`src/rtl/scorecnt_pkg.sv`:
```
// Shared constants and count type for the scoreboard score counter.
package scorecnt_pkg;

    localparam int unsigned SCORE_BW          = 7;
    localparam int unsigned SCORE_MAX         = 99;
    localparam int unsigned SCORE_SYNC_STAGES = 2;

    typedef logic [SCORE_BW-1:0] score_t;

endpackage

```
`src/rtl/scorecnt_edge_sync.sv`:
```
// Single-bit synchroniser followed by a rising-edge detector.
module scorecnt_edge_sync #(
    parameter int unsigned SYNC_STAGES = 2
) (
    input  logic clk_i,
    input  logic rst_ni,
    input  logic d_i,
    output logic rise_o
);

    logic [SYNC_STAGES-1:0] sync_q;
    logic                   prev_q;

    // prev_q resets low, so a button held through reset yields one event afterwards
    always_ff @(posedge clk_i or negedge rst_ni) begin
        if (!rst_ni) begin
            sync_q <= '0;
            prev_q <= 1'b0;
        end else begin
            sync_q <= {sync_q[SYNC_STAGES-2:0], d_i};
            prev_q <= sync_q[SYNC_STAGES-1];
        end
    end

    assign rise_o = sync_q[SYNC_STAGES-1] & ~prev_q;

endmodule

```
`src/rtl/scoreboard_counter.sv`:
```
// Multi-channel up/down score counter bounded to 0..MAX_VAL.
// Define SCORECNT_WRAP_EN to wrap at the bounds instead of saturating.
module scoreboard_counter
    import scorecnt_pkg::*;
#(
    parameter int unsigned NUM_CH      = 2,
    parameter int unsigned BW          = SCORE_BW,
    parameter int unsigned MAX_VAL     = SCORE_MAX,
    parameter int unsigned SYNC_STAGES = SCORE_SYNC_STAGES
) (
    input  logic                 clk_i,
    input  logic                 rst_ni,
    input  logic [NUM_CH-1:0]    up_i,
    input  logic [NUM_CH-1:0]    down_i,
    input  logic                 clr_i,
    output logic [NUM_CH*BW-1:0] cnt_o,
    output logic [NUM_CH-1:0]    max_o,
    output logic [NUM_CH-1:0]    changed_o
);

    localparam logic [BW-1:0] MaxVal = BW'(MAX_VAL);

    logic [NUM_CH-1:0] up_rise;
    logic [NUM_CH-1:0] dn_rise;

    for (genvar c = 0; c < NUM_CH; c++) begin : g_ch
        logic [BW-1:0] cnt_q, cnt_d;
        logic          max_q, chg_q;

        scorecnt_edge_sync #(
            .SYNC_STAGES (SYNC_STAGES)
        ) u_up_sync (
            .clk_i  (clk_i),
            .rst_ni (rst_ni),
            .d_i    (up_i[c]),
            .rise_o (up_rise[c])
        );

        scorecnt_edge_sync #(
            .SYNC_STAGES (SYNC_STAGES)
        ) u_dn_sync (
            .clk_i  (clk_i),
            .rst_ni (rst_ni),
            .d_i    (down_i[c]),
            .rise_o (dn_rise[c])
        );

        always_comb begin
            cnt_d = cnt_q;
            if (clr_i) begin
                cnt_d = '0;
            end else if (up_rise[c] && !dn_rise[c]) begin
                if (cnt_q < MaxVal) begin
                    cnt_d = cnt_q + BW'(1);
                end else begin
`ifdef SCORECNT_WRAP_EN
                    cnt_d = '0;
`else
                    cnt_d = cnt_q;
`endif
                end
            end else if (dn_rise[c] && !up_rise[c]) begin
                if (cnt_q != '0) begin
                    cnt_d = cnt_q - BW'(1);
                end else begin
`ifdef SCORECNT_WRAP_EN
                    cnt_d = MaxVal;
`else
                    cnt_d = cnt_q;
`endif
                end
            end
        end

        // Flags are registered alongside the count so all outputs move on the same edge
        always_ff @(posedge clk_i or negedge rst_ni) begin
            if (!rst_ni) begin
                cnt_q <= '0;
                max_q <= 1'b0;
                chg_q <= 1'b0;
            end else begin
                cnt_q <= cnt_d;
                max_q <= (cnt_d == MaxVal);
                chg_q <= (cnt_d != cnt_q);
            end
        end

        assign cnt_o[c*BW +: BW] = cnt_q;
        assign max_o[c]          = max_q;
        assign changed_o[c]      = chg_q;
    end

endmodule

```
`config.mk`:
```
export PLATFORM = ihp-sg13g2
export DESIGN_NAME = scoreboard_counter
export DESIGN_NICKNAME = d
export VERILOG_FILES = /design/src/rtl/scorecnt_pkg.sv /design/src/rtl/scorecnt_edge_sync.sv /design/src/rtl/scoreboard_counter.sv
export SDC_FILE = /design/constraint.sdc
export NUM_CORES = 1
export LEC_CHECK = 0
export BUFFER_PORTS_ARGS = -buffer_cell sg13g2_buf_2
export CORE_ASPECT_RATIO = 1.25
export CORE_MARGIN = 18
export CORE_UTILIZATION = 50
export CTS_CLUSTER_DIAMETER = 100
export DETAILED_ROUTE_END_ITERATION = 6
export GPL_TIMING_DRIVEN = 0
export PLACE_DENSITY = 0.79
export REMOVE_ABC_BUFFERS = 1
export SLEW_MARGIN = 20
export SYNTH_ARGS = -nofsm -noshare
export SYNTH_HDL_FRONTEND = slang
export SYNTH_SLANG_ARGS = --single-unit
```
`constraint.sdc`:
```
create_clock -name clk_i -period 1.25 [get_ports clk_i]
set_input_delay 0.125 -clock clk_i [delete_from_list [all_inputs] [get_ports clk_i]]
set_output_delay 0.125 -clock clk_i [all_outputs]
set_load 0.02 [all_outputs]
```
==> impl_summary.log, run 1 <==
[metrics] vias in the first global route: 2,239
[metrics] Final GP Congestion: 0.535
[metrics] synthesis warning total: 1
[metrics] number of well-tap cells placed: 0
[metrics] Worst Reg2Reg Path Length in Cells: 9
[metrics] summed area of non-filler cells in the final layout: 5130 um^2
[metrics] die span in x: 112 um
[metrics] number of DRC markers in iteration 0: 228
[metrics] total length of routed wires: 9820 um
[metrics] placed cell count: 290
[metrics] routed len/inst: 25.3 um
[metrics] pin slew with the least headroom to its limit: 247 ps
[metrics] Distinct cells, synth: 28
[metrics] setup TNS: -511 ps
[metrics] most frequent cells in the layout: 89 x buf_1, 36 x buf_2, 23 x nor2_1
[metrics] max cap viols: 0
[metrics] effective utilization at floorplan: 52.5%
[metrics] total of flip-flops plus latches after synthesis: 30
[metrics] worst min-delay path class: in2reg
[metrics] number of placement rows: 24
[metrics] Finish-stage setup viols: 5
[metrics] top-level port count: 25
[metrics] diode insertion count for antenna repair: 0
[metrics] DRT antenna net count: 0
[metrics] Clk pin slew, worst setup/hold paths: 40 ps
[metrics] count of mapped cells out of synthesis: 253
[metrics] clock group share of total power: 20.2%
[metrics] maximum number of pins on one net before global-route repair: 9
[metrics] final-layout worst hold slack: 163 ps
[metrics] die area: 14,600 um^2
[metrics] share of cells above drive strength 1: 26.5%
[metrics] area growth from synthesis to layout: 43.0%
[metrics] worst hold stages: 3
[metrics] max-fanout violation count: 0
[metrics] top area cells in the synthesized netlist: dfrbpq_1 41%, nor2_1 5.3%, o21ai_1 4.8%
[metrics] Int Pwr: 1900 uW
[metrics] CTS sink cnt: 30
[metrics] number of max-slew violations in the final report: 0
[metrics] Placeable Area: 6840 um^2
[metrics] power density cells: 481 nW/um^2
[metrics] Worst VDD drop: 0.00382 V
[metrics] switching share of power: 23.2%
[metrics] DRC errors left: 0
[metrics] global router's overall resource usage: 8.57%
[metrics] buffer depth of the longest clock path: 2
[metrics] outcome: finished with violations
[metrics] CP Launch Type: flop
[metrics] leakage power of the design: 0.146 uW
[metrics] clk root buf: buf_4
[metrics] half-perimeter wire length of the detailed placement result: 5670 um
[metrics] antenna violations before repair: 0
[metrics] DR vias: 2,610
[metrics] worst setup path category: reg2reg
[metrics] unrepaired setup endpoints after global routing: yes
[metrics] drt via density: 6.71
[metrics] final hold violation count: 0
[metrics] combinational group share of total power: 23.4%
[metrics] post-route clock period utilization: 111%
[metrics] Avg Inst Size Synth: 14.2 um^2
[metrics] type of destination of the critical path: flop
[metrics] source-to-sink clock delay at the later pin of the worst-skew pair: 220 ps
[metrics] post-synth design cell area: 3590 um^2
[metrics] wire length of the first global-routing pass: 14,000 um
[metrics] most common cell after layout, fill and taps aside: buf_1
[metrics] cell type with the largest total area after synthesis: dfrbpq_1
[metrics] Critical Path AT: 1470 ps
[metrics] H-tree levels: 3
[metrics] switching pwr: 572 uW
[metrics] Final Worst Setup Slack: -138 ps
[metrics] violations in the final reports: negative setup slack
[metrics] Reg power frac: 56.4%
[metrics] WP data required: 1330 ps
[metrics] dpl ws: -422 ps
[metrics] Inserted Clock Buffers: 9
[metrics] Post-DP Area: 3890 um^2
[metrics] critical path fanouts, max: 6
[metrics] worst clock skew: 6.44 ps
[metrics] Most Frequent Cell on Critical Path: nor4_2
[metrics] post-layout min period: 1390 ps
[metrics] worst max-slew margin expressed relative to the limit: 90.1%
[metrics] maximum achievable frequency: 0.720 GHz
[metrics] number of detailed-route iterations in the first pass: 4
[metrics] number of nets in the layout: 396
[metrics] die boundary height: 131 um
[metrics] Critical Path Slowest Stage Cell: dfrbpq_2
[metrics] sequential share of the synthesized area: 41.0%
[metrics] ordered list of cells on the worst path: buf_8 -> buf_1 -> nor4_2 -> a221oi_1 -> buf_2 -> a22oi_1 -> o21ai_1 -> and2_2 -> nor4_2
[metrics] grt ovf: 0
[metrics] proportion of netlist area held by the largest area contributor: 41.0%
[metrics] fin cells: 389
[metrics] Port Buf Inserts: 24
[metrics] TritonCTS clock tree: done
[metrics] CP max stage delay: 200 ps
-- cells in the mapped netlist --
library cell and n:
nand4_1 9, a21oi_1 18, nor3_2 1, and4_1 2, nand3_1 10, and3_1 1
or4_1 3, nor4_1 14, nand2b_1 7, and2_1 9, mux2_1 3, nor2b_2 1
nor3_1 8, mux4_1 1, or2_1 3, a21o_1 3, or3_1 3, xnor2_1 4
a22oi_1 9, nand2_1 21, inv_1 13, buf_1 15, a221oi_1 10, buf_2 3
nor2b_1 7, o21ai_1 19, nor2_1 26, dfrbpq_1 30
-- path summary, 6_finish.rpt --
kind / from / endpoint / slack (ps)
max reg2reg: g_ch[0].cnt_q[4]$_DFF_PN0_ / g_ch[0].max_q$_DFF_PN0_ / -140
max in group asynchronous: rst_ni / g_ch[0].u_dn_sync.prev_q$_DFF_PN0_ / 740
min: clr_i / g_ch[0].cnt_q[4]$_DFF_PN0_ / 160
min reg2reg: g_ch[1].u_dn_sync.sync_q[0]$_DFF_PN0_ / g_ch[1].u_dn_sync.sync_q[1]$_DFF_PN0_ / 190
max: g_ch[0].cnt_q[4]$_DFF_PN0_ / g_ch[0].max_q$_DFF_PN0_ / -140
min in group asynchronous: rst_ni / g_ch[0].cnt_q[5]$_DFF_PN0_ / 210
-- worst max-delay path, delay by kind of cell (launching register included) --
| family | cells | cell delay (ps) |
|---|---|---|
| AOI/OAI and AO/OA | 3 | 320 |
| buffers and inverters | 3 | 300 |
| DFF | 1 | 200 |
| and+or+nand+nor | 3 | 420 |
-- layer usage --
layer   global-route usage [%]  routed length (um)
Metal4                   0.929                1150
Metal2                    23.6                5080
Metal5                       0                   0
Metal3                    11.3                3590
-- registers in the layout, summed over array words and instances, names as in the netlist --
name	cells
g_ch.chg_q	2
g_ch.cnt_q	14
g_ch.max_q	2
g_ch.u_dn_sync.prev_q	2
g_ch.u_dn_sync.sync_q	4
g_ch.u_up_sync.prev_q	2
g_ch.u_up_sync.sync_q	4
-- stage by stage --
stage | power (uW) | utilization [%]
floorplan | 1640 | -
global placement | 1760 | 53.7
detailed placement | 1790 | 57.0
CTS | 2390 | 69.1
global route | 2570 | 75.0
finish | 2470 | 75.0
-- timing repair --
item	in CTS	in global routing
gates resized for setup	58	27
endpoints found under the hold margin	4	0
pin swaps	25	29
setup buffers	47	43
endpoints found under the setup margin	13	12
hold buffers	4	0
-- power by group through the flow --
stage | sequential [uW] | combinational [uW] | clock (uW)
final | 1390 | 577 | 498
after global routing | 1400 | 618 | 554
after CTS | 1390 | 497 | 508
after detailed placement | 1390 | 405 | 0
after global placement | 1430 | 330 | 0
after floorplan | 1440 | 202 | 0
-- area by class of cell --
| cell class | count | area, um^2 |
|---|---|---|
| multi-input cells | 192 | 2090 |
| clock inverters | 2 | 10.9 |
| repair buffers | 143 | 1330 |
| fillers | 299 | 1710 |
| clock buffers | 9 | 131 |
| flip-flops and latches | 30 | 1490 |
| inverters | 13 | 70.8 |
-- cell families after synthesis --
family          Yosys count  share of synthesized area, %
flops                    30                          41.0
compound gates           59                          17.2
mux                       4                          2.58
xor+xnor                  4                          1.62
simple gates            125                          31.9
buf+inv                  31                          5.77
(Power assumes the default switching activity.)
==> inputs of run 2 (changes only) <==
- CTS_BUF_LIST: unset -> sg13g2_buf_4 sg13g2_buf_8 sg13g2_buf_16
- RECOVER_POWER: unset -> 100
- SETUP_SLACK_MARGIN: unset -> 0.02
==> run 2 against run 1 <==
  * The run still ends with negative setup slack unresolved
  * Non-clock buffer count decreased by 5
  * Wire length decreased by 2.0%
  * Die area unchanged
  * Sequential share of layout area increased by 0.27 points
  * Via count decreased by 2.8%
  * Clock skew decreased by 0.82 ps
  * Sequential cell count unchanged
  * Largest cell class unchanged
  * Largest power group unchanged
==> impl_summary.log, run 2 (synthesis gave the netlist of run 1 again) <==
[metrics] half-perimeter wire length of the detailed placement result: 5670 um
[metrics] wire length of the first global-routing pass: 14,100 um
[metrics] maximum number of pins on one net before global-route repair: 9
[metrics] buffer depth of the longest clock path: 2
[metrics] leakage power of the design: 0.146 uW
[metrics] Port Buf Inserts: 24
[metrics] vias in the first global route: 2,253
[metrics] flip-flop count of the largest register, all copies and words added: 14
[metrics] die area: 14,600 um^2
[metrics] number of max-slew violations in the final report: 0
[metrics] outcome: finished with violations
[metrics] CP max stage delay: 230 ps
[metrics] die span in x: 112 um
[metrics] number of DRC markers in iteration 0: 264
[metrics] worst setup path category: reg2reg
[metrics] Final GP Congestion: 0.535
[metrics] top-level port count: 25
[metrics] Finish-stage setup viols: 6
[metrics] source-to-sink clock delay at the later pin of the worst-skew pair: 220 ps
[metrics] DRC errors left: 0
[metrics] WP data required: 1350 ps
[metrics] power density cells: 484 nW/um^2
[metrics] area growth from synthesis to layout: 41.2%
[metrics] max-fanout violation count: 0
[metrics] maximum achievable frequency: 0.721 GHz
[metrics] leading registers by flop count: g_ch.cnt_q x14, g_ch.u_dn_sync.sync_q x4, g_ch.u_up_sync.sync_q x4
[metrics] unrepaired setup endpoints after global routing: yes
[metrics] Most Frequent Cell on Critical Path: a221oi_1
[metrics] fill cell count: 313
[metrics] critical path fanouts, max: 6
[metrics] final-layout worst hold slack: 157 ps
[metrics] share of cells above drive strength 1: 24.0%
[metrics] Worst VDD drop: 0.00286 V
[metrics] H-tree levels: 3
[metrics] most frequent cells in the layout: 93 x buf_1, 27 x buf_2, 23 x nor2_1
[metrics] Placeable Area: 6840 um^2
[metrics] type of destination of the critical path: flop
[metrics] global router's overall resource usage: 8.64%
[metrics] number of well-tap cells placed: 0
[metrics] antenna violations before repair: 0
[metrics] final hold violation count: 0
[metrics] number of placement rows: 24
[metrics] Critical Path Slowest Stage Cell: a221oi_1
[metrics] TritonCTS clock tree: done
[metrics] ordered list of cells on the worst path: buf_8 -> nor3_2 -> nand4_1 -> a221oi_1 -> or3_1 -> a221oi_1 -> or4_1
[metrics] number of nets in the layout: 391
[metrics] number of detailed-route iterations in the first pass: 4
[metrics] effective utilization at floorplan: 52.5%
[metrics] post-route clock period utilization: 111%
[metrics] drt via density: 6.61
[metrics] setup TNS: -442 ps
[metrics] Critical Path AT: 1490 ps
[metrics] total length of routed wires: 9630 um
[metrics] worst min-delay path class: in2reg
[metrics] CTS sink cnt: 30
[metrics] register with the most flip-flops: g_ch.cnt_q
[metrics] routed len/inst: 25.1 um
[metrics] post-layout min period: 1390 ps
[metrics] diode insertion count for antenna repair: 0
[metrics] violations in the final reports: negative setup slack
[metrics] Clk pin slew, worst setup/hold paths: 40 ps
[metrics] Final Worst Setup Slack: -136 ps
[metrics] DR vias: 2,538
[metrics] worst clock skew: 5.62 ps
[metrics] clk root buf: buf_4
[metrics] CP Launch Type: flop
[metrics] most common cell after layout, fill and taps aside: buf_1
[metrics] max cap viols: 0
[metrics] pin slew with the least headroom to its limit: 254 ps
[metrics] worst max-slew margin expressed relative to the limit: 89.9%
[metrics] DRT antenna net count: 0
[metrics] die boundary height: 131 um
[metrics] Inserted Clock Buffers: 9
[metrics] grt ovf: 0
run 2: changes by cell type in the layout (fill, tap and decap cells not counted), sizes merged:
cell | before | now
buf | 148 | 143
run 2: timing repair:
item | 4_1_cts | 5_1_grt
hold buffers | 4 | 0
hold endpoints to repair | 4 | 0
gates resized for setup | 58 | 27
pin swaps | 25 | 29
setup buffers | 49 | 36
setup endpoints to repair | 13 | 14
run 2: worst paths after layout:
| kind | startpoint | cells after the start | slack, ps | to |
|---|---|---|---|---|
| setup / recovery | g_ch[0].cnt_q[4]$_DFF_PN0_ | 7 | -140 | g_ch[0].chg_q$_DFF_PN0_ |
| hold / removal | clr_i | 3 | 160 | g_ch[0].cnt_q[4]$_DFF_PN0_ |
| setup reg to reg | g_ch[0].cnt_q[4]$_DFF_PN0_ | 7 | -140 | g_ch[0].chg_q$_DFF_PN0_ |
| hold reg to reg | g_ch[1].u_dn_sync.sync_q[0]$_DFF_PN0_ | 0 | 190 | g_ch[1].u_dn_sync.sync_q[1]$_DFF_PN0_ |
| max in group asynchronous | rst_ni | 3 | 700 | g_ch[0].u_dn_sync.prev_q$_DFF_PN0_ |
| min in group asynchronous | rst_ni | 2 | 250 | g_ch[1].u_up_sync.prev_q$_DFF_PN0_ |
run 2: power breakdown:
group | switching [uW] | internal [uW]
sequential | 24.1 | 1370
combinational | 309 | 253
clock | 233 | 267
total | 566 | 1890
run 2: stage by stage:
step                      power, uW  std cells  setup slack (ps)  cell area, um^2  utilization [%]
after floorplan                1640        235              -160             3450                -
after global placement         1760        259              -408             3670             53.7
after detailed placement       1790        290              -422             3890             57.0
after CTS                      2390        353             -55.0             4740             69.3
after global routing           2550        384              -231             5060             74.1
final                          2450        384              -136             5060             74.1
run 2: final cells by class:
cell class	count	area [um^2]	area share, %
Sequential cell	30	1490	29.4
Multi-Input combinational cell	192	2090	41.3
Inverter	13	70.8	1.40
Timing Repair Buffer	138	1270	25.1
Clock inverter	2	10.9	0.215
Clock buffer	9	131	2.58
run 2: worst max-delay path, delay by kind of cell, from the launching register on:
| kind | cells | cell delay (ps) |
|---|---|---|
| and+or+nand+nor | 4 | 650 |
| AOI/OAI and AO/OA | 2 | 320 |
| DFF | 1 | 200 |
| buffers and inverters | 1 | 90 |
run 2: routing by layer:
| layer | GRT usage, % | wire length, um |
|---|---|---|
| Metal5 | 0 | 0 |
| Metal4 | 1.15 | 1230 |
| Metal3 | 11.3 | 3570 |
| Metal2 | 23.7 | 4830 |
